## config.mk

```make
export PLATFORM = asap7
export DESIGN_NAME = bounce_step_ctrl
export DESIGN_NICKNAME = d
export VERILOG_FILES = /design/src/rtl/bounce_step_ctrl.sv
export SDC_FILE = /design/constraint.sdc
export NUM_CORES = 1
export LEC_CHECK = 0
export BUFFER_PORTS_ARGS = -buffer_cell BUFx2_ASAP7_75t_R
export CORE_MARGIN = 2.5
export CORE_UTILIZATION = 60
export CORNER = WC
export DETAILED_ROUTE_END_ITERATION = 6
export PLACE_DENSITY = 0.89
export SLEW_MARGIN = 5
export SYNTH_ARGS = -nofsm -noshare
export SYNTH_HDL_FRONTEND = slang
export SYNTH_SLANG_ARGS = --single-unit
export TNS_END_PERCENT = 1
```

## constraint.sdc

```tcl
# times in ps, capacitances in fF
create_clock -name clk -period 945 [get_ports clk]
set_input_delay 189 -clock clk [delete_from_list [all_inputs] [get_ports clk]]
set_output_delay 189 -clock clk [all_outputs]
set_load 1 [all_outputs]
```

## src/rtl/bounce_step_ctrl.sv

```systemverilog
// Step-rate controller for the bouncing one-hot shift register.
// Emits clock-divided ena step pulses, counts TC bounces on tc_in, and
// runs either continuously (bounces == 0) or until a bounce target is hit.
module bounce_step_ctrl #(
  parameter int DIV_WIDTH    = 16,
  parameter int BOUNCE_WIDTH = 8
) (
  input  logic                    clk,
  input  logic                    rstna,
  input  logic                    start,
  input  logic                    stop,
  input  logic                    pause,
  input  logic [DIV_WIDTH-1:0]    div,
  input  logic [BOUNCE_WIDTH-1:0] bounces,
  input  logic                    tc_in,
  output logic                    ena,
  output logic                    busy,
  output logic                    paused,
  output logic                    done,
  output logic [BOUNCE_WIDTH-1:0] bounce_cnt
);

  typedef enum logic [1:0] {IDLE, RUN, PAUSED} state_t;

  state_t                  state, state_d;
  logic [DIV_WIDTH-1:0]    cnt, cnt_d, div_q, div_d;
  logic [BOUNCE_WIDTH-1:0] target_q, target_d, bounce_d;
  logic                    ena_d, done_d;
  logic                    hit, complete;

  // Prescaler wraps when it reaches the latched period; a bounce completes
  // the run when it is the last one the target asks for.
  assign hit      = (cnt == div_q);
  assign complete = tc_in && (target_q != '0) &&
                    (bounce_cnt == target_q - BOUNCE_WIDTH'(1));

  assign busy   = (state != IDLE);
  assign paused = (state == PAUSED);

  // State register and all datapath registers; reset clears everything.
  always_ff @(posedge clk or negedge rstna) begin
    if (!rstna) begin
      state      <= IDLE;
      cnt        <= '0;
      div_q      <= '0;
      target_q   <= '0;
      bounce_cnt <= '0;
      ena        <= 1'b0;
      done       <= 1'b0;
    end else begin
      state      <= state_d;
      cnt        <= cnt_d;
      div_q      <= div_d;
      target_q   <= target_d;
      bounce_cnt <= bounce_d;
      ena        <= ena_d;
      done       <= done_d;
    end
  end

  // Next-state and next-register values; priority stop > completion > pause.
  always_comb begin
    state_d  = state;
    cnt_d    = cnt;
    div_d    = div_q;
    target_d = target_q;
    bounce_d = bounce_cnt;
    ena_d    = 1'b0;
    done_d   = 1'b0;
    case (state)
      IDLE: begin
        if (start && !stop) begin
          div_d    = div;
          target_d = bounces;
          cnt_d    = '0;
          bounce_d = '0;
          state_d  = RUN;
        end
      end
      RUN, PAUSED: begin
        if (stop) begin
          state_d = IDLE;
        end else if (complete) begin
          bounce_d = target_q;
          done_d   = 1'b1;
          state_d  = IDLE;
        end else begin
          if (tc_in) bounce_d = bounce_cnt + BOUNCE_WIDTH'(1);
          if (pause) begin
            state_d = PAUSED;
          end else begin
            // The cycle that leaves PAUSED steps too, so each paused
            // cycle costs exactly one clock of schedule.
            state_d = RUN;
            ena_d   = hit;
            cnt_d   = hit ? '0 : cnt + DIV_WIDTH'(1);
          end
        end
      end
      default: state_d = IDLE;
    endcase
  end

endmodule

```

## asap7_excerpts/config.mk

```make
# From asap7/config.mk (excerpt)
# The design's config.mk overrides what is set with ?=.
export DONT_USE_CELLS          = *x1p*_ASAP7* *xp*_ASAP7*
export DONT_USE_CELLS          += SDF* ICG*
export PLACE_DENSITY ?= 0.60
export MIN_ROUTING_LAYER       ?= M2
export MIN_CLK_ROUTING_LAYER   ?= M4
export MAX_ROUTING_LAYER       ?= M7
```

## asap7_excerpts/tech.lef

```lef
# From asap7/lef/asap7_tech_1x_201209.lef (excerpt)
LAYER M2
  TYPE ROUTING ;
  DIRECTION HORIZONTAL ;
  WIDTH 0.018 ;
  PITCH 0.045 0.036 ;
END M2
LAYER M3
  TYPE ROUTING ;
  DIRECTION VERTICAL ;
  PITCH 0.036 ;
  WIDTH 0.018 ;
END M3
LAYER M4
  TYPE ROUTING ;
  DIRECTION HORIZONTAL ;
  PITCH 0.048 ;
  WIDTH 0.024 ;
END M4
LAYER M5
  TYPE ROUTING ;
  DIRECTION VERTICAL ;
  PITCH 0.048 ;
  WIDTH 0.024 ;
END M5
LAYER M6
  TYPE ROUTING ;
  DIRECTION HORIZONTAL ;
  PITCH 0.064 ;
  WIDTH 0.032 ;
END M6
LAYER M7
  TYPE ROUTING ;
  DIRECTION VERTICAL ;
  PITCH 0.064 ;
  WIDTH 0.032 ;
  TYPE ROUTING ;
  DIRECTION VERTICAL ;
END M7
# From asap7/lef/asap7sc7p5t_28_R_1x_220121a.lef (excerpt)
SITE asap7sc7p5t
  CLASS CORE ;
  SIZE 0.054 BY 0.270 ;
END asap7sc7p5t
```

## asap7_excerpts/setRC.tcl

```tcl
# From asap7/setRC.tcl (excerpt)
# kohm/um and fF/um, for estimates until the routed wires are extracted.
set_layer_rc -layer M2 -resistance 4.62311E-02 -capacitance 1.84542E-01
set_layer_rc -layer M3 -resistance 3.63251E-02 -capacitance 1.53955E-01
set_layer_rc -layer M4 -resistance 2.03083E-02 -capacitance 1.89434E-01
set_layer_rc -layer M5 -resistance 1.93005E-02 -capacitance 1.71593E-01
set_layer_rc -layer M6 -resistance 1.18619E-02 -capacitance 1.76146E-01
set_layer_rc -layer M7 -resistance 1.25311E-02 -capacitance 1.47030E-01
set_wire_rc -signal -resistance 3.23151E-02 -capacitance 1.73323E-01
set_wire_rc -clock -resistance 5.13971E-02 -capacitance 1.44549E-01
```

## asap7_excerpts/cells.lib

```liberty
/* Parts of the Liberty data used for synthesis and timing (excerpt, values as in the source). It
   holds, for a selection of cell families, the type with the most instances after synthesis of the
   first run. Some cells of the worst setup path after layout of the first run are included. Delay
   tables are given for some arcs of that path, cut to the rows and columns near its slews and
   loads. Where several tables fit an arc's edges, the slowest sets its delay; tables that set no
   delay on this path are left out. The other tables are samples, cut to their first index points.
   Units and nominal conditions, the same in each file, are given once. Everything else is left out.
   */
/* asap7/lib/NLDM/asap7sc7p5t_AO_RVT_SS_nldm_211120.lib.gz */
library (asap7sc7p5t_AO_RVT_SS_nldm_211120) {
  delay_model : table_lookup;
  capacitive_load_unit (1,ff);
  leakage_power_unit : "1pW";
  time_unit : "1ps";
  voltage_unit : "1V";
  nom_temperature : 100;
  nom_voltage : 0.63;
  operating_conditions (PVT_0P63V_100C) {
    process : 1;
    temperature : 100;
    voltage : 0.63;
  }
  lu_table_template (delay_template_7x7_x1) {
    variable_1 : input_net_transition;
    variable_2 : total_output_net_capacitance;
  }
  cell (AO21x1_ASAP7_75t_R) {
    area : 0.08748;
    leakage_power () {
      value : 1595.57;
    }
    pin (Y) {
      direction : output;
      function : "(A1 * A2) + (B)";
      max_capacitance : 46.08;
    }
    pin (A1) {
      direction : input;
      capacitance : 0.514506;
    }
    pin (A2) {
      direction : input;
      capacitance : 0.528252;
    }
    pin (B) {
      direction : input;
      capacitance : 0.529141;
    }
  }
  cell (AO32x1_ASAP7_75t_R) {
    area : 0.11664;
    pin (Y) {
      direction : output;
      function : "(A1 * A2 * A3) + (B1 * B2)";
      max_capacitance : 46.08;
      timing () {
        related_pin : "A2";
        timing_sense : positive_unate;
        timing_type : combinational;
        when : "(A1 * A3 * !B1 * !B2)";
        cell_rise (delay_template_7x7_x1) {
          index_1 ("160, 320");
          index_2 ("0.72, 1.44");
          values ( \
            "60.712, 66.8469", \
            "75.7446, 82.3887" \
          );
        }
      }
    }
    pin (A1) {
      direction : input;
      capacitance : 0.466978;
    }
    pin (A2) {
      direction : input;
      capacitance : 0.382854;
    }
    pin (A3) {
      direction : input;
      capacitance : 0.431154;
    }
    pin (B1) {
      direction : input;
      capacitance : 0.415392;
    }
    pin (B2) {
      direction : input;
      capacitance : 0.373094;
    }
  }
}
/* asap7/lib/NLDM/asap7sc7p5t_INVBUF_RVT_SS_nldm_220122.lib.gz */
library (asap7sc7p5t_INVBUF_RVT_SS_nldm_211120) {
  cell (INVx1_ASAP7_75t_R) {
    area : 0.04374;
    leakage_power () {
      value : 707.158;
    }
    pin (Y) {
      direction : output;
      function : "!A";
      max_capacitance : 46.08;
    }
    pin (A) {
      direction : input;
      capacitance : 0.578766;
    }
  }
}
/* asap7/lib/NLDM/asap7sc7p5t_OA_RVT_SS_nldm_211120.lib.gz */
library (asap7sc7p5t_OA_RVT_SS_nldm_211120) {
  lu_table_template (delay_template_7x7_x1) {
    variable_1 : input_net_transition;
    variable_2 : total_output_net_capacitance;
  }
  cell (OAI21x1_ASAP7_75t_R) {
    area : 0.11664;
    pin (Y) {
      direction : output;
      function : "(!A1 * !A2) + (!B)";
      max_capacitance : 46.08;
      timing () {
        related_pin : "A1";
        timing_sense : negative_unate;
        timing_type : combinational;
        cell_rise (delay_template_7x7_x1) {
          index_1 ("40, 80");
          index_2 ("5.76, 11.52");
          values ( \
            "58.0573, 94.6198", \
            "71.398, 107.616" \
          );
        }
      }
    }
    pin (A1) {
      direction : input;
      capacitance : 1.02824;
    }
    pin (A2) {
      direction : input;
      capacitance : 0.874367;
    }
    pin (B) {
      direction : input;
      capacitance : 1.16756;
    }
  }
}
/* asap7/lib/NLDM/asap7sc7p5t_SEQ_RVT_SS_nldm_220123.lib */
library (asap7sc7p5t_SEQ_RVT_SS_nldm_220123) {
  lu_table_template (delay_template_7x7) {
    variable_1 : input_net_transition;
    variable_2 : total_output_net_capacitance;
  }
  power_lut_template (passive_power_template_7x1) {
    variable_1 : input_transition_time;
  }
  cell (DFFASRHQNx1_ASAP7_75t_R) {
    area : 0.37908;
    leakage_power () {
      value : 4004.39;
    }
    pin (QN) {
      direction : output;
      function : "IQN";
      max_capacitance : 46.08;
      timing () {
        related_pin : "CLK";
        timing_sense : non_unate;
        timing_type : rising_edge;
        cell_rise (delay_template_7x7) {
          index_1 ("40, 80, 160");
          index_2 ("1.44, 2.88, 5.76");
          values ( \
            "96.0466, 109.524, 131.846", \
            "106.946, 120.426, 142.748", \
            "122.371, 135.837, 158.144" \
          );
        }
      }
    }
    pin (CLK) {
      direction : input;
      capacitance : 0.433982;
      internal_power () {
        when : "(!D * !RESETN * !SETN * !QN)";
        rise_power (passive_power_template_7x1) {
          index_1 ("5, 10");
          values ( \
            "0.212268, 0.210696" \
          );
        }
      }
    }
    pin (D) {
      direction : input;
      capacitance : 0.527811;
    }
    pin (RESETN) {
      direction : input;
      capacitance : 0.704025;
    }
    pin (SETN) {
      direction : input;
      capacitance : 1.02641;
    }
    ff (IQN,IQNN) {
      clear : "!SETN";
      clocked_on : "CLK";
      next_state : "!D";
      preset : "!RESETN";
    }
  }
}
/* asap7/lib/NLDM/asap7sc7p5t_SIMPLE_RVT_SS_nldm_211120.lib.gz */
library (asap7sc7p5t_SIMPLE_RVT_SS_nldm_211120) {
  lu_table_template (delay_template_7x7_x1) {
    variable_1 : input_net_transition;
    variable_2 : total_output_net_capacitance;
  }
  cell (AND5x2_ASAP7_75t_R) {
    area : 0.2916;
    pin (Y) {
      direction : output;
      function : "(A * B * C * D * E)";
      max_capacitance : 368.64;
      timing () {
        related_pin : "E";
        timing_sense : positive_unate;
        timing_type : combinational;
        cell_fall (delay_template_7x7_x1) {
          index_1 ("10, 20, 40");
          index_2 ("11.52, 23.04");
          values ( \
            "70.9445, 99.7902", \
            "74.3137, 103.165", \
            "81.8753, 110.865" \
          );
        }
      }
    }
    pin (A) {
      direction : input;
      capacitance : 0.930814;
    }
    pin (B) {
      direction : input;
      capacitance : 0.885103;
    }
    pin (C) {
      direction : input;
      capacitance : 0.912315;
    }
    pin (D) {
      direction : input;
      capacitance : 0.881985;
    }
    pin (E) {
      direction : input;
      capacitance : 0.86807;
    }
  }
  cell (XNOR2x2_ASAP7_75t_R) {
    area : 0.16038;
    pin (Y) {
      direction : output;
      function : "(A * B) + (!A * !B)";
      max_capacitance : 92.16;
      timing () {
        related_pin : "A";
        timing_sense : negative_unate;
        timing_type : combinational;
        when : "!B";
        cell_fall (delay_template_7x7_x1) {
          index_1 ("20, 40");
          index_2 ("1.44, 2.88, 5.76");
          values ( \
            "55.9613, 61.532, 70.52", \
            "62.1239, 67.681, 76.6786" \
          );
        }
      }
    }
    pin (A) {
      direction : input;
      capacitance : 0.902191;
    }
    pin (B) {
      direction : input;
      capacitance : 0.858791;
    }
  }
}
```

Word level (Yosys, flattened, before mapping)
Cells that the tools add are included.
{ "word_totals": {"ramBits": 0, "latchBits": 0, "ff_bits": 52, "memories": 0, "output_inout_bits": 12, "in_bits": 30, "mem_bits_ro": 0} }
{ "classes": {"reduce_logical": 12, "n_lt_le_gt_ge": 0, "div": 0, "multipliers": 0, "muxes": 23, "bitwise_logic": 0, "shift": 0, "eq_ne": 9, "add_sub_neg": 3} }
{ "ops": {"columns": ["op", "n"], "rows": [
  ["$mux 16", 5],
  ["$mux 8", 4],
  ["$pmux 16 s2", 1],
  ["$add 16x1->16 const B", 1],
  ["$eq 16x16->1", 1],
  ["$pmux 8 s2", 1],
  ["$add 8x1->8 const B", 1],
  ["$eq 8x8->1", 1],
  ["$mux 2", 4],
  ["$ne 2x2->1 const B", 4],
  ["$reduce_bool 8->1", 1],
  ["$sub 8x1->8 const B", 1],
  ["$mux 1", 7],
  ["$reduce_and 5->1", 1],
  ["$pmux 2 s2", 1],
  ["$reduce_and 4->1", 1],
  ["$reduce_bool 2->1", 2],
  ["$logic_and 1x1->1", 3],
  ["$ne 3x3->1 const B", 1],
  ["$eq 2x1->1 const B", 1],
  ["$eq 2x2->1 const B", 1],
  ["$logic_not 2->1", 1],
  ["$reduce_and 2->1", 1],
  ["$reduce_or 2->1", 1],
  ["$logic_not 1->1", 1]
]} }

Longest topological paths before layout
Gate-level depths: netlist of the first run.
{ "depth": {"word_depth": 6, "mapped_depth": 8} }

Worst setup path before layout of the first run
No wires, ideal clock.
{ "synth_timing": {"kind": "register to register", "start": "register target_q[0]", "end": "register ena", "period_less_slack_ps": 512.9, "arrival_time_ps": 478.0, "setup_time_ps": 34.9, "path_slack_ps": 432.1, "stages_incl_launch_ff": 9, "required_ps": 910.1, "cell_sequence": "DFFASRHQNx1 > AND4x1 > BUFx6f > AND3x1 > XNOR2x2 > AND5x2 > BUFx3 > OR5x1 > INVx1"} }
{ "synth_via": {"elab_chain_cells": 6, "word_cells_on_any_way": 8, "classes_between": "add/sub: 1; eq/ne: 1; mux: 3; reduce/logical: 3"} }
{ "synth_rtl": {"columns": ["element", "line", "source"], "rows": [
  ["from (decl)", "27", "logic [BOUNCE_WIDTH-1:0] target_q, target_d, bounce_d;"],
  ["from (signal assigned)", "54", "target_q <= target_d;"],
  ["$sub 8x1->8 or $reduce_bool 8->1 (tied branches)", "35, 34", null],
  ["$eq 8x8->1 or $logic_and 1x1->1 (tied branches)", "35, 34", null],
  ["$logic_and 1x1->1 *", "34", "assign complete = tc_in && (target_q != '0) &&"],
  ["$mux 1 *", "83", "end else if (complete) begin"],
  ["$mux 1 *", "81", "if (stop) begin"],
  ["$mux 1 *", "70", "case (state)"],
  ["via ena_d", "28", "logic ena_d, done_d;"],
  ["to (signal assigned)", "56", "ena <= ena_d;"],
  ["to (decl)", "16", "output logic ena,"]
]} }
Mark *: on every way through the listed nets, which the timed path passes. The rest lies on a longest branch.
A chain may end at the register's enable or synchronous reset.

Final worst setup path of the first run
{ "layout_timing": {"start": "register target_q[0]", "end": "register cnt[14]"} }
{ "layout_via": {"elab_chain_cells": 5, "word_cells_on_any_way": 7, "classes_between": "add/sub: 1; eq/ne: 2; reduce/logical: 4"} }
{ "layout_rtl": {"columns": ["element", "line", "source"], "rows": [
  ["$sub 8x1->8 or $reduce_bool 8->1 (tied branches)", "35, 34", null],
  ["$eq 8x8->1 or $logic_and 1x1->1 (tied branches)", "35, 34", null],
  ["$logic_and 1x1->1 *", "34", null],
  ["$ne 2x2->1 (no source line) *", null, null],
  ["$reduce_and 5->1 (no source line) *", null, null],
  ["to (signal assigned)", "52", "cnt <= cnt_d;"],
  ["to (decl)", "26", "logic [DIV_WIDTH-1:0] cnt, cnt_d, div_q, div_d;"]
]} }
Every way passes the cells marked *; elsewhere a longest branch is shown, timed or not.

Cells and area after synthesis of the first run, for the excerpt's cell types
{ "synth_cells_by_type": {"columns": ["cell_type", "n", "total_area_um2"], "rows": [
  ["DFFASRHQNx1", 52, 19.712],
  ["INVx1", 37, 1.618],
  ["AO21x1", 31, 2.712],
  ["XNOR2x2", 10, 1.604],
  ["AO32x1", 7, 0.816],
  ["OAI21x1", 3, 0.350],
  ["AND5x2", 1, 0.292],
  ["types not in the excerpt (24)", 186, 19.654],
  ["all cells", 327, 46.758]
]} }

Slew, load and delay along the final worst setup path of the first run
Extracted parasitics: loads include the wires, and delays are computed at the effective capacitance, not at the whole load.
{ "layout_path_start": {"kind": "register to register", "launch_clk_at_ps": 88.8} }
{ "layout_arcs": {"columns": ["cell_type", "pins", "edges", "input_wire_delay_ps", "input_slew_ps", "output_load_fF", "cell_delay_ps"], "rows": [
  ["DFFASRHQNx1", "CLK->QN", "rise->rise", 0.0, 76.2, 4.52, 131.9],
  ["AND4x1", "A->Y", "rise->rise", 0.4, 87.4, 5.77, 96.8],
  ["AND3x1", "B->Y", "rise->rise", 0.6, 95.5, 1.52, 58.6],
  ["XNOR2x2", "A->Y", "rise->fall", 0.1, 32.8, 1.01, 58.2],
  ["AND5x2", "E->Y", "fall->fall", 0.1, 16.4, 12.52, 74.1],
  ["OAI21x1", "A1->Y", "fall->rise", 1.6, 76.1, 10.94, 102.0],
  ["AO32x1", "A2->Y", "rise->rise", 1.5, 174.1, 0.68, 61.7]
]} }
{ "layout_capture": {"arrival_time_ps": 676.4, "required_ps": 1010.0, "path_slack_ps": 333.6} }

==> impl_metrics.tcl, run 1 <==
set metrics [dict create \
    initial_core_util 0.639 \
    floorplan.rows 31 \
    setup_repair_after_global_routing_missed_its_margin "false" \
    crit_path_cells "AND4x1 -> AND3x1 -> XNOR2x2 -> AND5x2 -> OAI21x1 -> AO32x1" \
    globalRoute.totalOverflow 0 \
    grt_use_m2 0.126 \
    ant_nets 0 \
    post_cts_resize_count 0 \
    finalCritPeriodShare 0.647 \
    power_frac_clock 0.200 \
    layout-drive-gt1-share 0.326 \
    pwr_density_cell_mw_per_mm2 2330 \
    total_switching_power_mw 0.0455 \
    synth-main-ff-cell "DFFASRHQNx1_ASAP7_75t_R" \
    total_power_mw 0.123 \
    synth_cells 327 \
    hold_violations 0 \
    power_report.internal_total_mw 0.0771 \
    ys_async_sr_fraction 1.00 \
    max-cap-violations 0 \
    clk_pin_slew_worst_paths_ps 79 \
    fmaxAchievable_mhz 1640 \
    number_of_clock_sinks 52 \
    grt_usage 0.0555 \
    worst_skew_pair.late_latency_ps 93 \
    leakage_nw 504 \
    synth_xor_area_frac 0.106 \
    final_nets 437 \
    avgViaCountPerCell 6.75 \
    grt_start_max_net_pins 29 \
    combinationalPowerShare 0.361 \
    cts_made_buffers 5 \
    tightest_slew_ps 256 \
    synth-adder-area-share 0 \
    routability_congestion 0.561 \
    global_route_wire_length_before_repair_mm 1.43 \
    timing.clock.skew_ps 12.8 \
    drc 0 \
    timing.slew.headroom 0.199 \
    critical_path.startpoint_type "flop" \
    die_y_um 13.8 \
    post_drt_wl_per_cell_um 1.87 \
    postPlaceCellArea_um2 52.1 \
    core_um2 73.2 \
    chip_width_um 13.8 \
    synth-compound-area-share 0.167 \
    critPathCaptureType "flop" \
    grt.busiest_layer "M2" \
    post_synth.cell_area_avg_um2 0.143 \
    seqPwrFrac 0.439 \
    clock_tree.buffer_depth 2 \
    drt-initial-drc-count 137 \
    cp.required_ps 1010 \
    ioPinCount 42 \
    min_period_ps 611 \
    dominant_combinational_cell_family_by_area_after_synthesis "simple AND/OR/NAND/NOR gates" \
    buffer_ports.inserted 41 \
    cts_hold_buffers 0 \
    grt_pass1_vias 2924 \
    crit_type "reg -> reg" \
    report.final.setup_viol 0 \
    m3_length_um 400 \
    final_design_area_no_fill_um2 52.8 \
    simple_gate_fraction_of_synth_area 0.231 \
    die_area_um2 191 \
    worst_ep_arrival_time_ps 676 \
    synth.ff_latch_count 52 \
    post_cts.repair.setup_buffers 0 \
    route.layer.m2.wl_um 321 \
    total_via_count_after_detailed_routing 3172 \
    ir_worst_vdd_mv 0.881 \
    worstHoldPathType "reg -> reg" \
    synth.yosys.seq_area_share 0.422 \
    synth_area_um2 46.8 \
    switching_share 0.370 \
    hold_slack_ps 108 \
    grt_use_m4 0.0194 \
    n_antenna_cell 0 \
    finalMaxSlewViolations 0 \
    crit_slowest_cell "DFFASRHQNx1_ASAP7_75t_R" \
    timing.critical_path.slowest_cell_delay_ps 132 \
    clock_tree_from_tritoncts "built" \
    layout_common_cells "DFFASRHQNx1_ASAP7_75t_R, TIEHIx1_ASAP7_75t_R, BUFx2_ASAP7_75t_R" \
    fin_setup_tns_ps 0 \
    use_m3 0.103 \
    post-route-worst-setup-slack_ps 334 \
    detail_route.wirelength_um 881 \
    ys_types 31 \
    ys_warn_count 1 \
    post_synthesis_to_final_layout_area_growth_pct 12.9 \
    wl_m4_um 110 \
    htreeDepth 2 \
    detailedPlacementHpwl_um 687 \
    dp_slack_ps 336 \
    run_status "complete, no violations" \
    cp_max_fo 19 \
    root_cell_of_the_clock_tree "BUFx2_ASAP7_75t_R" \
    drt_pre_antenna_iters 4 \
]
## sequential cells by signal, indices dropped and copies added (netlist names)
| name | count |
|---|---|
| target_q | 8 |
| done | 1 |
| ena | 1 |
| state | 2 |
| div_q | 16 |
| cnt | 16 |
| bounce_cnt | 8 |
## power groups by stage
stage               sequential (mW)  combinational [mW]  clock, mW
floorplan                    0.0537              0.0398          0
global placement             0.0549              0.0434          0
detailed placement           0.0552              0.0442          0
CTS                          0.0540              0.0444     0.0248
global route                 0.0548              0.0466     0.0264
finish                       0.0541              0.0445     0.0246
## layer usage
layer / vias up / part of all wire
M7: - / 0
M6: 0 / 0
M5: 0 / 0.056
M4: 33 / 0.12
M3: 227 / 0.45
M2: 1691 / 0.36
M1: 1221 / -
## metrics by stage
| step | std cells | util |
|---|---|---|
| final | 470 | 0.721 |
| after global routing | 470 | 0.721 |
| after CTS | 470 | 0.721 |
| after detailed placement | 462 | 0.712 |
| after global placement | 462 | 0.712 |
| after floorplan | 378 | - |
## logic make-up (layout without fill, tap and decap cells)
| family | count (synthesis) | count (layout) |
|---|---|---|
| AND/OR/NAND/NOR | 114 | 114 |
| XOR/XNOR | 31 | 31 |
| AO/OA/AOI/OAI | 71 | 71 |
| other | 1 | 52 |
| buffers and inverters | 58 | 88 |
| flip-flops | 52 | 52 |
## synth_stat cells, drive strengths merged (3+ instances only)
master	number	area (um^2)
NOR2	25	2.19
OR3	12	1.05
OR2	11	0.962
OA211	10	1.17
DFFASRHQN	52	19.7
AO32	7	0.816
AO221	7	1.02
XNOR2	10	1.60
BUF	21	1.82
AO21	35	3.12
AND5	4	0.642
OAI21	3	0.350
XOR2	21	3.37
AND3	17	1.49
AND4	4	0.408
OR4	3	0.306
OR5	7	0.816
AND2	17	1.49
OA21	5	0.510
NAND2	11	0.962
INV	37	1.62
## final timing paths
path | slack (ps) | start | endpoint | cells past startpoint
worst max-delay path | 334 | target_q[0] | cnt[14] | 6
worst min-delay path | 108 | div_q[8] | div_q[8] | 2
worst max register to register | 334 | target_q[0] | cnt[14] | 6
worst min register to register | 108 | div_q[8] | div_q[8] | 2
max in group asynchronous | 655 | rstna | state[1] | 2
min in group asynchronous | 108 | rstna | div_q[2] | 1
## layout make-up
| cell class | instances | area (um^2) |
|---|---|---|
| clock buffer | 5 | 0.365 |
| clock inverter | 3 | 0.335 |
| fill | 382 | 20.4 |
| inverter | 37 | 1.62 |
| multi-input combinational | 216 | 23.6 |
| sequential | 52 | 19.7 |
| tap | 62 | 1.81 |
| tie | 52 | 2.27 |
| timing repair buffer | 43 | 3.13 |
## critical path: cells and delay by family (launching register included)
kind	cells	cell delay (ps)
flops	1	132
xor+xnor	1	58
compound gates	2	164
simple gates	3	230
No activity file was read; power rests on OpenSTA's default activity.
==> run 2, diff against run 1 <==
--- a/config.mk
+++ b/config.mk
@@ -7,10 +7,10 @@
 export LEC_CHECK = 0
 export BUFFER_PORTS_ARGS = -buffer_cell BUFx2_ASAP7_75t_R
 export CORE_MARGIN = 2.5
-export CORE_UTILIZATION = 60
+export CORE_UTILIZATION = 53
 export CORNER = WC
 export DETAILED_ROUTE_END_ITERATION = 6
-export PLACE_DENSITY = 0.89
+export PLACE_DENSITY = 0.84
 export SLEW_MARGIN = 5
 export SYNTH_ARGS = -nofsm -noshare
 export SYNTH_HDL_FRONTEND = slang
==> constraint.sdc (replaced) <==
# times in ps, capacitances in fF
create_clock -name clk -period 530 [get_ports clk]
set_input_delay 106 -clock clk [delete_from_list [all_inputs] [get_ports clk]]
set_output_delay 106 -clock clk [all_outputs]
set_load 1 [all_outputs]
==> impl_metrics.tcl, run 2 (synthesized netlist as in run 1, its figures left out) <==
set metrics [dict create \
    final_design_area_no_fill_um2 54.4 \
    cts_made_buffers 5 \
    regToRegEndpoint "cnt[1]" \
    n_antenna_cell 0 \
    grt_pass1_vias 3017 \
    core_um2 85.8 \
    post_cts_resize_count 0 \
    critPathCaptureType "flop" \
    worst_ep_arrival_time_ps 570 \
    routability_congestion 0.566 \
    total_switching_power_mw 0.0782 \
    root_cell_of_the_clock_tree "BUFx2_ASAP7_75t_R" \
    tightest_slew_ps 212 \
    hold_slack_ps 33.3 \
    detailedPlacementHpwl_um 710 \
    r2r_slack_ps 22 \
    cp.required_ps 592 \
    power_frac_clock 0.193 \
    m3_length_um 441 \
    clk_pin_slew_worst_paths_ps 72 \
    number_of_clock_sinks 52 \
    post_cts.repair.setup_buffers 0 \
    worst_skew_pair.late_latency_ps 88 \
    fmaxAchievable_mhz 1970 \
    initial_core_util 0.545 \
    drt_pre_antenna_iters 4 \
    max-cap-violations 0 \
    drc 0 \
    floorplan.rows 34 \
    chip_width_um 14.4 \
    grt_usage 0.0530 \
    ir_worst_vdd_mv 1.62 \
    worstHoldEndpoint "div_q[5]" \
    hold_violations 0 \
    crit_slowest_cell "DFFASRHQNx1_ASAP7_75t_R" \
    critical_path.n_buffers_inverters 2 \
    rr_startpoint "target_q[3]" \
    wl_m4_um 113 \
    finalCritPeriodShare 0.959 \
    num-fill-cells 456 \
    buffer_ports.inserted 41 \
    crit_type "reg -> reg" \
    power_report.internal_total_mw 0.143 \
    worstHoldPathType "in -> reg" \
    critical_path.startpoint_type "flop" \
    total_via_count_after_detailed_routing 3295 \
    globalRoute.totalOverflow 0 \
    detail_route.wirelength_um 919 \
    avgViaCountPerCell 6.70 \
    seqPwrFrac 0.419 \
    die_y_um 14.4 \
    final_nets 454 \
    timing.critical_path.slowest_cell_delay_ps 106 \
    postPlaceCellArea_um2 53.7 \
    post_synthesis_to_final_layout_area_growth_pct 16.3 \
    min_path_cells 2 \
    most_common_library_cell_in_the_layout_ignoring_fill_and_taps "BUFx2_ASAP7_75t_R" \
    clock_tree_from_tritoncts "built" \
    dp_slack_ps 34.6 \
    run_status "complete, no violations" \
    switching_share 0.352 \
    critical_path.top_delay_family "simple AND/OR/NAND/NOR gates" \
    route.layer.m2.wl_um 331 \
    cp_max_fo 18 \
    grt_start_max_net_pins 42 \
    post-route-worst-setup-slack_ps 21.7 \
    layout-drive-gt1-share 0.351 \
    r2r_cells 8 \
    setup_repair_after_global_routing_missed_its_margin "false" \
    ant_nets 0 \
    clock_tree.buffer_depth 2 \
    finalMaxSlewViolations 0 \
    report.final.setup_viol 0 \
    fin_setup_tns_ps 0 \
    layout.core_utilization 0.634 \
    crit_path_cells "BUFx2 -> XOR2x2 -> AND5x1 -> OR3x1 -> AND5x2 -> BUFx6f -> AO221x1 -> AO32x1" \
    cts_hold_buffers 0 \
    htreeDepth 2 \
    combinationalPowerShare 0.388 \
    timing.clock.skew_ps 11.5 \
    post_drt_wl_per_cell_um 1.87 \
    layout_common_cells "BUFx2_ASAP7_75t_R, DFFASRHQNx1_ASAP7_75t_R, TIEHIx1_ASAP7_75t_R" \
    min_period_ps 508 \
    die_area_um2 207 \
    drt-initial-drc-count 132 \
    leakage_nw 536 \
    ioPinCount 42 \
    worstHoldStart "div[5]" \
    timing.slew.headroom 0.337 \
    pwr_density_cell_mw_per_mm2 4090 \
    largest_registers "cnt (16), div_q (16)" \
    global_route_wire_length_before_repair_mm 1.47 \
]
run 2: cell count changes in the layout (fill, tap and decap cells not counted):
cell / previous run / this run
BUFx2_ASAP7_75t_R: 48 / 61
BUFx6f_ASAP7_75t_R: 0 / 2
INVx6_ASAP7_75t_R: 2 / 0
BUFx10_ASAP7_75t_R: 0 / 1
BUFx3_ASAP7_75t_R: 0 / 1
BUFx5_ASAP7_75t_R: 0 / 1
INVx4_ASAP7_75t_R: 0 / 1
INVx5_ASAP7_75t_R: 1 / 0
run 2: final cells by class:
class                   instances  area [um^2]  share of cell area
multi-input cells             216         23.6               0.433
flip-flops and latches         52         19.7               0.362
repair buffers                 60         4.58              0.0842
tie cells                      52         2.27              0.0418
well taps                      68         1.98              0.0365
inverters                      37         1.62              0.0298
clock buffers                   6        0.569              0.0105
clock inverters                 1       0.0875             0.00161
run 2: how the worst max path moves through the flow:
stage                     cells past startpoint         from       to
after floorplan                               8  target_q[0]      ena
after global placement                        7  target_q[3]      ena
after detailed placement                      8  target_q[3]   cnt[1]
after CTS                                     8  target_q[3]  cnt[14]
after global routing                          8  target_q[3]  cnt[14]
final                                         8  target_q[3]   cnt[1]
run 2: power groups by stage:
| stage | clock (mW) | combinational, mW | sequential, mW |
|---|---|---|---|
| 6_report | 0.0429 | 0.0863 | 0.0931 |
| 2_1_floorplan | 0 | 0.0707 | 0.0957 |
| 4_1_cts | 0.0428 | 0.0860 | 0.0932 |
| 3_3_place_gp | 0 | 0.0842 | 0.0950 |
| 5_1_grt | 0.0452 | 0.0903 | 0.0942 |
| 3_5_place_dp | 0 | 0.0857 | 0.0952 |
run 2: through the flow:
| stage | power (mW) | cells |
|---|---|---|
| finish | 0.222 | 492 |
| global route | 0.230 | 492 |
| CTS | 0.222 | 492 |
| detailed placement | 0.181 | 485 |
| global placement | 0.179 | 485 |
| floorplan | 0.166 | 378 |
run 2: per-layer routing:
layer / vias to the layer above / share of wire / GRT usage
M2: 1779 / 0.36 / 0.119
M3: 238 / 0.48 / 0.102
M6: 0 / 0 / 0
M4: 24 / 0.12 / 0.0190
M7: - / 0 / 0
M5: 0 / 0.036 / 0.0178
M1: 1254 / - / -
==> run 3, diff against run 2 <==
--- a/config.mk
+++ b/config.mk
@@ -6,11 +6,13 @@
 export NUM_CORES = 1
 export LEC_CHECK = 0
 export BUFFER_PORTS_ARGS = -buffer_cell BUFx2_ASAP7_75t_R
+export CORE_ASPECT_RATIO = 1.75
 export CORE_MARGIN = 2.5
-export CORE_UTILIZATION = 53
+export CORE_UTILIZATION = 50
 export CORNER = WC
+export CTS_CLUSTER_SIZE = 16
 export DETAILED_ROUTE_END_ITERATION = 6
-export PLACE_DENSITY = 0.84
+export PLACE_DENSITY = 0.8
 export SLEW_MARGIN = 5
 export SYNTH_ARGS = -nofsm -noshare
 export SYNTH_HDL_FRONTEND = slang
==> impl_metrics.tcl, run 3 (synthesized netlist as in run 1, its figures left out) <==
set metrics [dict create \
    routability_congestion 0.576 \
    buffer_ports.inserted 41 \
    grt_start_max_net_pins 34 \
    max-cap-violations 0 \
    run_status "complete, no violations" \
    final_nets 463 \
    setup_repair_after_global_routing_missed_its_margin "false" \
    n_antenna_cell 0 \
    clock_tree.buffer_depth 2 \
    timing.clock.skew_ps 7.80 \
    root_cell_of_the_clock_tree "BUFx4_ASAP7_75t_R" \
    die_area_um2 219 \
    leakage_nw 550 \
    worst_ep_arrival_time_ps 580 \
    worstHoldPathType "in -> async" \
    fmaxAchievable_mhz 1920 \
    ioPinCount 42 \
    clock_tree_from_tritoncts "built" \
    postPlaceCellArea_um2 55.1 \
    htreeDepth 2 \
    report.final.setup_viol 0 \
    layout-drive-gt1-share 0.366 \
    post_drt_wl_per_cell_um 1.87 \
    detailedPlacementHpwl_um 794 \
    layout_common_cells "BUFx2_ASAP7_75t_R, DFFASRHQNx1_ASAP7_75t_R, TIEHIx1_ASAP7_75t_R" \
    ir_worst_vdd_mv 1.25 \
    initial_core_util 0.520 \
    total_via_count_after_detailed_routing 3341 \
    core_um2 89.9 \
    pwr_density_cell_mw_per_mm2 4080 \
    die_y_um 17.8 \
    number_of_clock_sinks 52 \
    crit_type "reg -> reg" \
    clk_pin_slew_worst_paths_ps 46 \
    detail_route.wirelength_um 985 \
    post_place_cells 518 \
    finalMaxSlewViolations 0 \
    tightest_slew_ps 137 \
    drc 0 \
    final-instance-count-excl-fill 526 \
    critical_path.startpoint_type "flop" \
    drt_pre_antenna_iters 4 \
    cts_hold_buffers 0 \
    fin_setup_tns_ps 0 \
    most_common_library_cell_in_the_layout_ignoring_fill_and_taps "BUFx2_ASAP7_75t_R" \
    min_period_ps 520 \
    critPathCaptureType "flop" \
    chip_width_um 12.3 \
    r2r_cells 8 \
    cp.required_ps 589 \
    timing.slew.headroom 0.571 \
    final_design_area_no_fill_um2 55.8 \
    drt-initial-drc-count 102 \
    grt_pass1_vias 3248 \
    finalCritPeriodShare 0.982 \
    global_route_wire_length_before_repair_mm 1.55 \
    hold_violations 0 \
    grt_usage 0.0540 \
    post_cts_resize_count 0 \
    cts_made_buffers 5 \
    avgViaCountPerCell 6.35 \
    ant_nets 0 \
    largest_registers "cnt (16), div_q (16)" \
    cp_max_fo 9 \
    worst_skew_pair.late_latency_ps 87 \
    post_cts.repair.setup_buffers 0 \
    globalRoute.totalOverflow 0 \
    post_synthesis_to_final_layout_area_growth_pct 19.4 \
    floorplan.rows 46 \
]
==> run 3: cell count changes in the layout (fill, tap and decap cells not counted), sizes merged <==
| cell | before | now |
|---|---|---|
| BUF | 66 | 74 |
| INV | 38 | 40 |
==> run 3: final timing paths <==
check	start	to	slack, ps
setup / recovery	target_q[3]	cnt[13]	10
hold / removal	rstna	target_q[4]	28
setup reg to reg	target_q[3]	cnt[13]	10
hold reg to reg	div_q[8]	div_q[8]	112
max in group asynchronous	rstna	state[1]	354
min in group clk	bounces[3]	target_q[3]	42
==> run 3: layout make-up <==
type	instances	area (um^2)
sequential	52	19.7
tap	92	2.68
clock buffer	5	0.510
multi-input combinational	216	23.6
timing repair buffer	69	5.21
inverter	37	1.62
tie	52	2.27
clock inverter	3	0.277
fill	467	34.0
==> run 3: layer usage <==
layer / routed length [um] / vias to the layer above / track usage / share of wire
M5: 57 / 0 / 0.0228 / 0.058
M4: 80 / 43 / 0.0150 / 0.081
M1: - / 1273 / - / -
M3: 557 / 201 / 0.128 / 0.57
M6: 0 / 0 / 0 / 0
M2: 290 / 1824 / 0.0928 / 0.29
M7: 0 / - / 0 / 0
==> run 3: metrics by stage <==
stage | total power [mW] | setup slack, ps | hold WS, ps | util
finish | 0.228 | 9.63 | 27.8 | 0.621
global route | 0.236 | 2.08 | 27.7 | 0.621
CTS | 0.229 | 14.6 | 27.5 | 0.621
detailed placement | 0.182 | 22.1 | 111 | 0.613
global placement | 0.181 | 28.2 | 109 | 0.613
floorplan | 0.166 | 17.1 | 77.8 | -
==> run 3: critical path, stage by stage, from the launching register on <==
cell	delay, ps
DFFASRHQNx1_ASAP7_75t_R	101
BUFx2_ASAP7_75t_R	46
XOR2x2_ASAP7_75t_R	50
AND5x1_ASAP7_75t_R	61
OR3x1_ASAP7_75t_R	33
AND5x2_ASAP7_75t_R	63
BUFx2_ASAP7_75t_R	51
AO221x1_ASAP7_75t_R	48
AO32x1_ASAP7_75t_R	38
==> run 3: where the power goes <==
group	switching [mW]	internal, mW	total, mW
sequential	0.0118	0.0812	0.0931
combinational	0.0388	0.0484	0.0877
clock	0.0308	0.0161	0.0469
total	0.0814	0.146	0.228
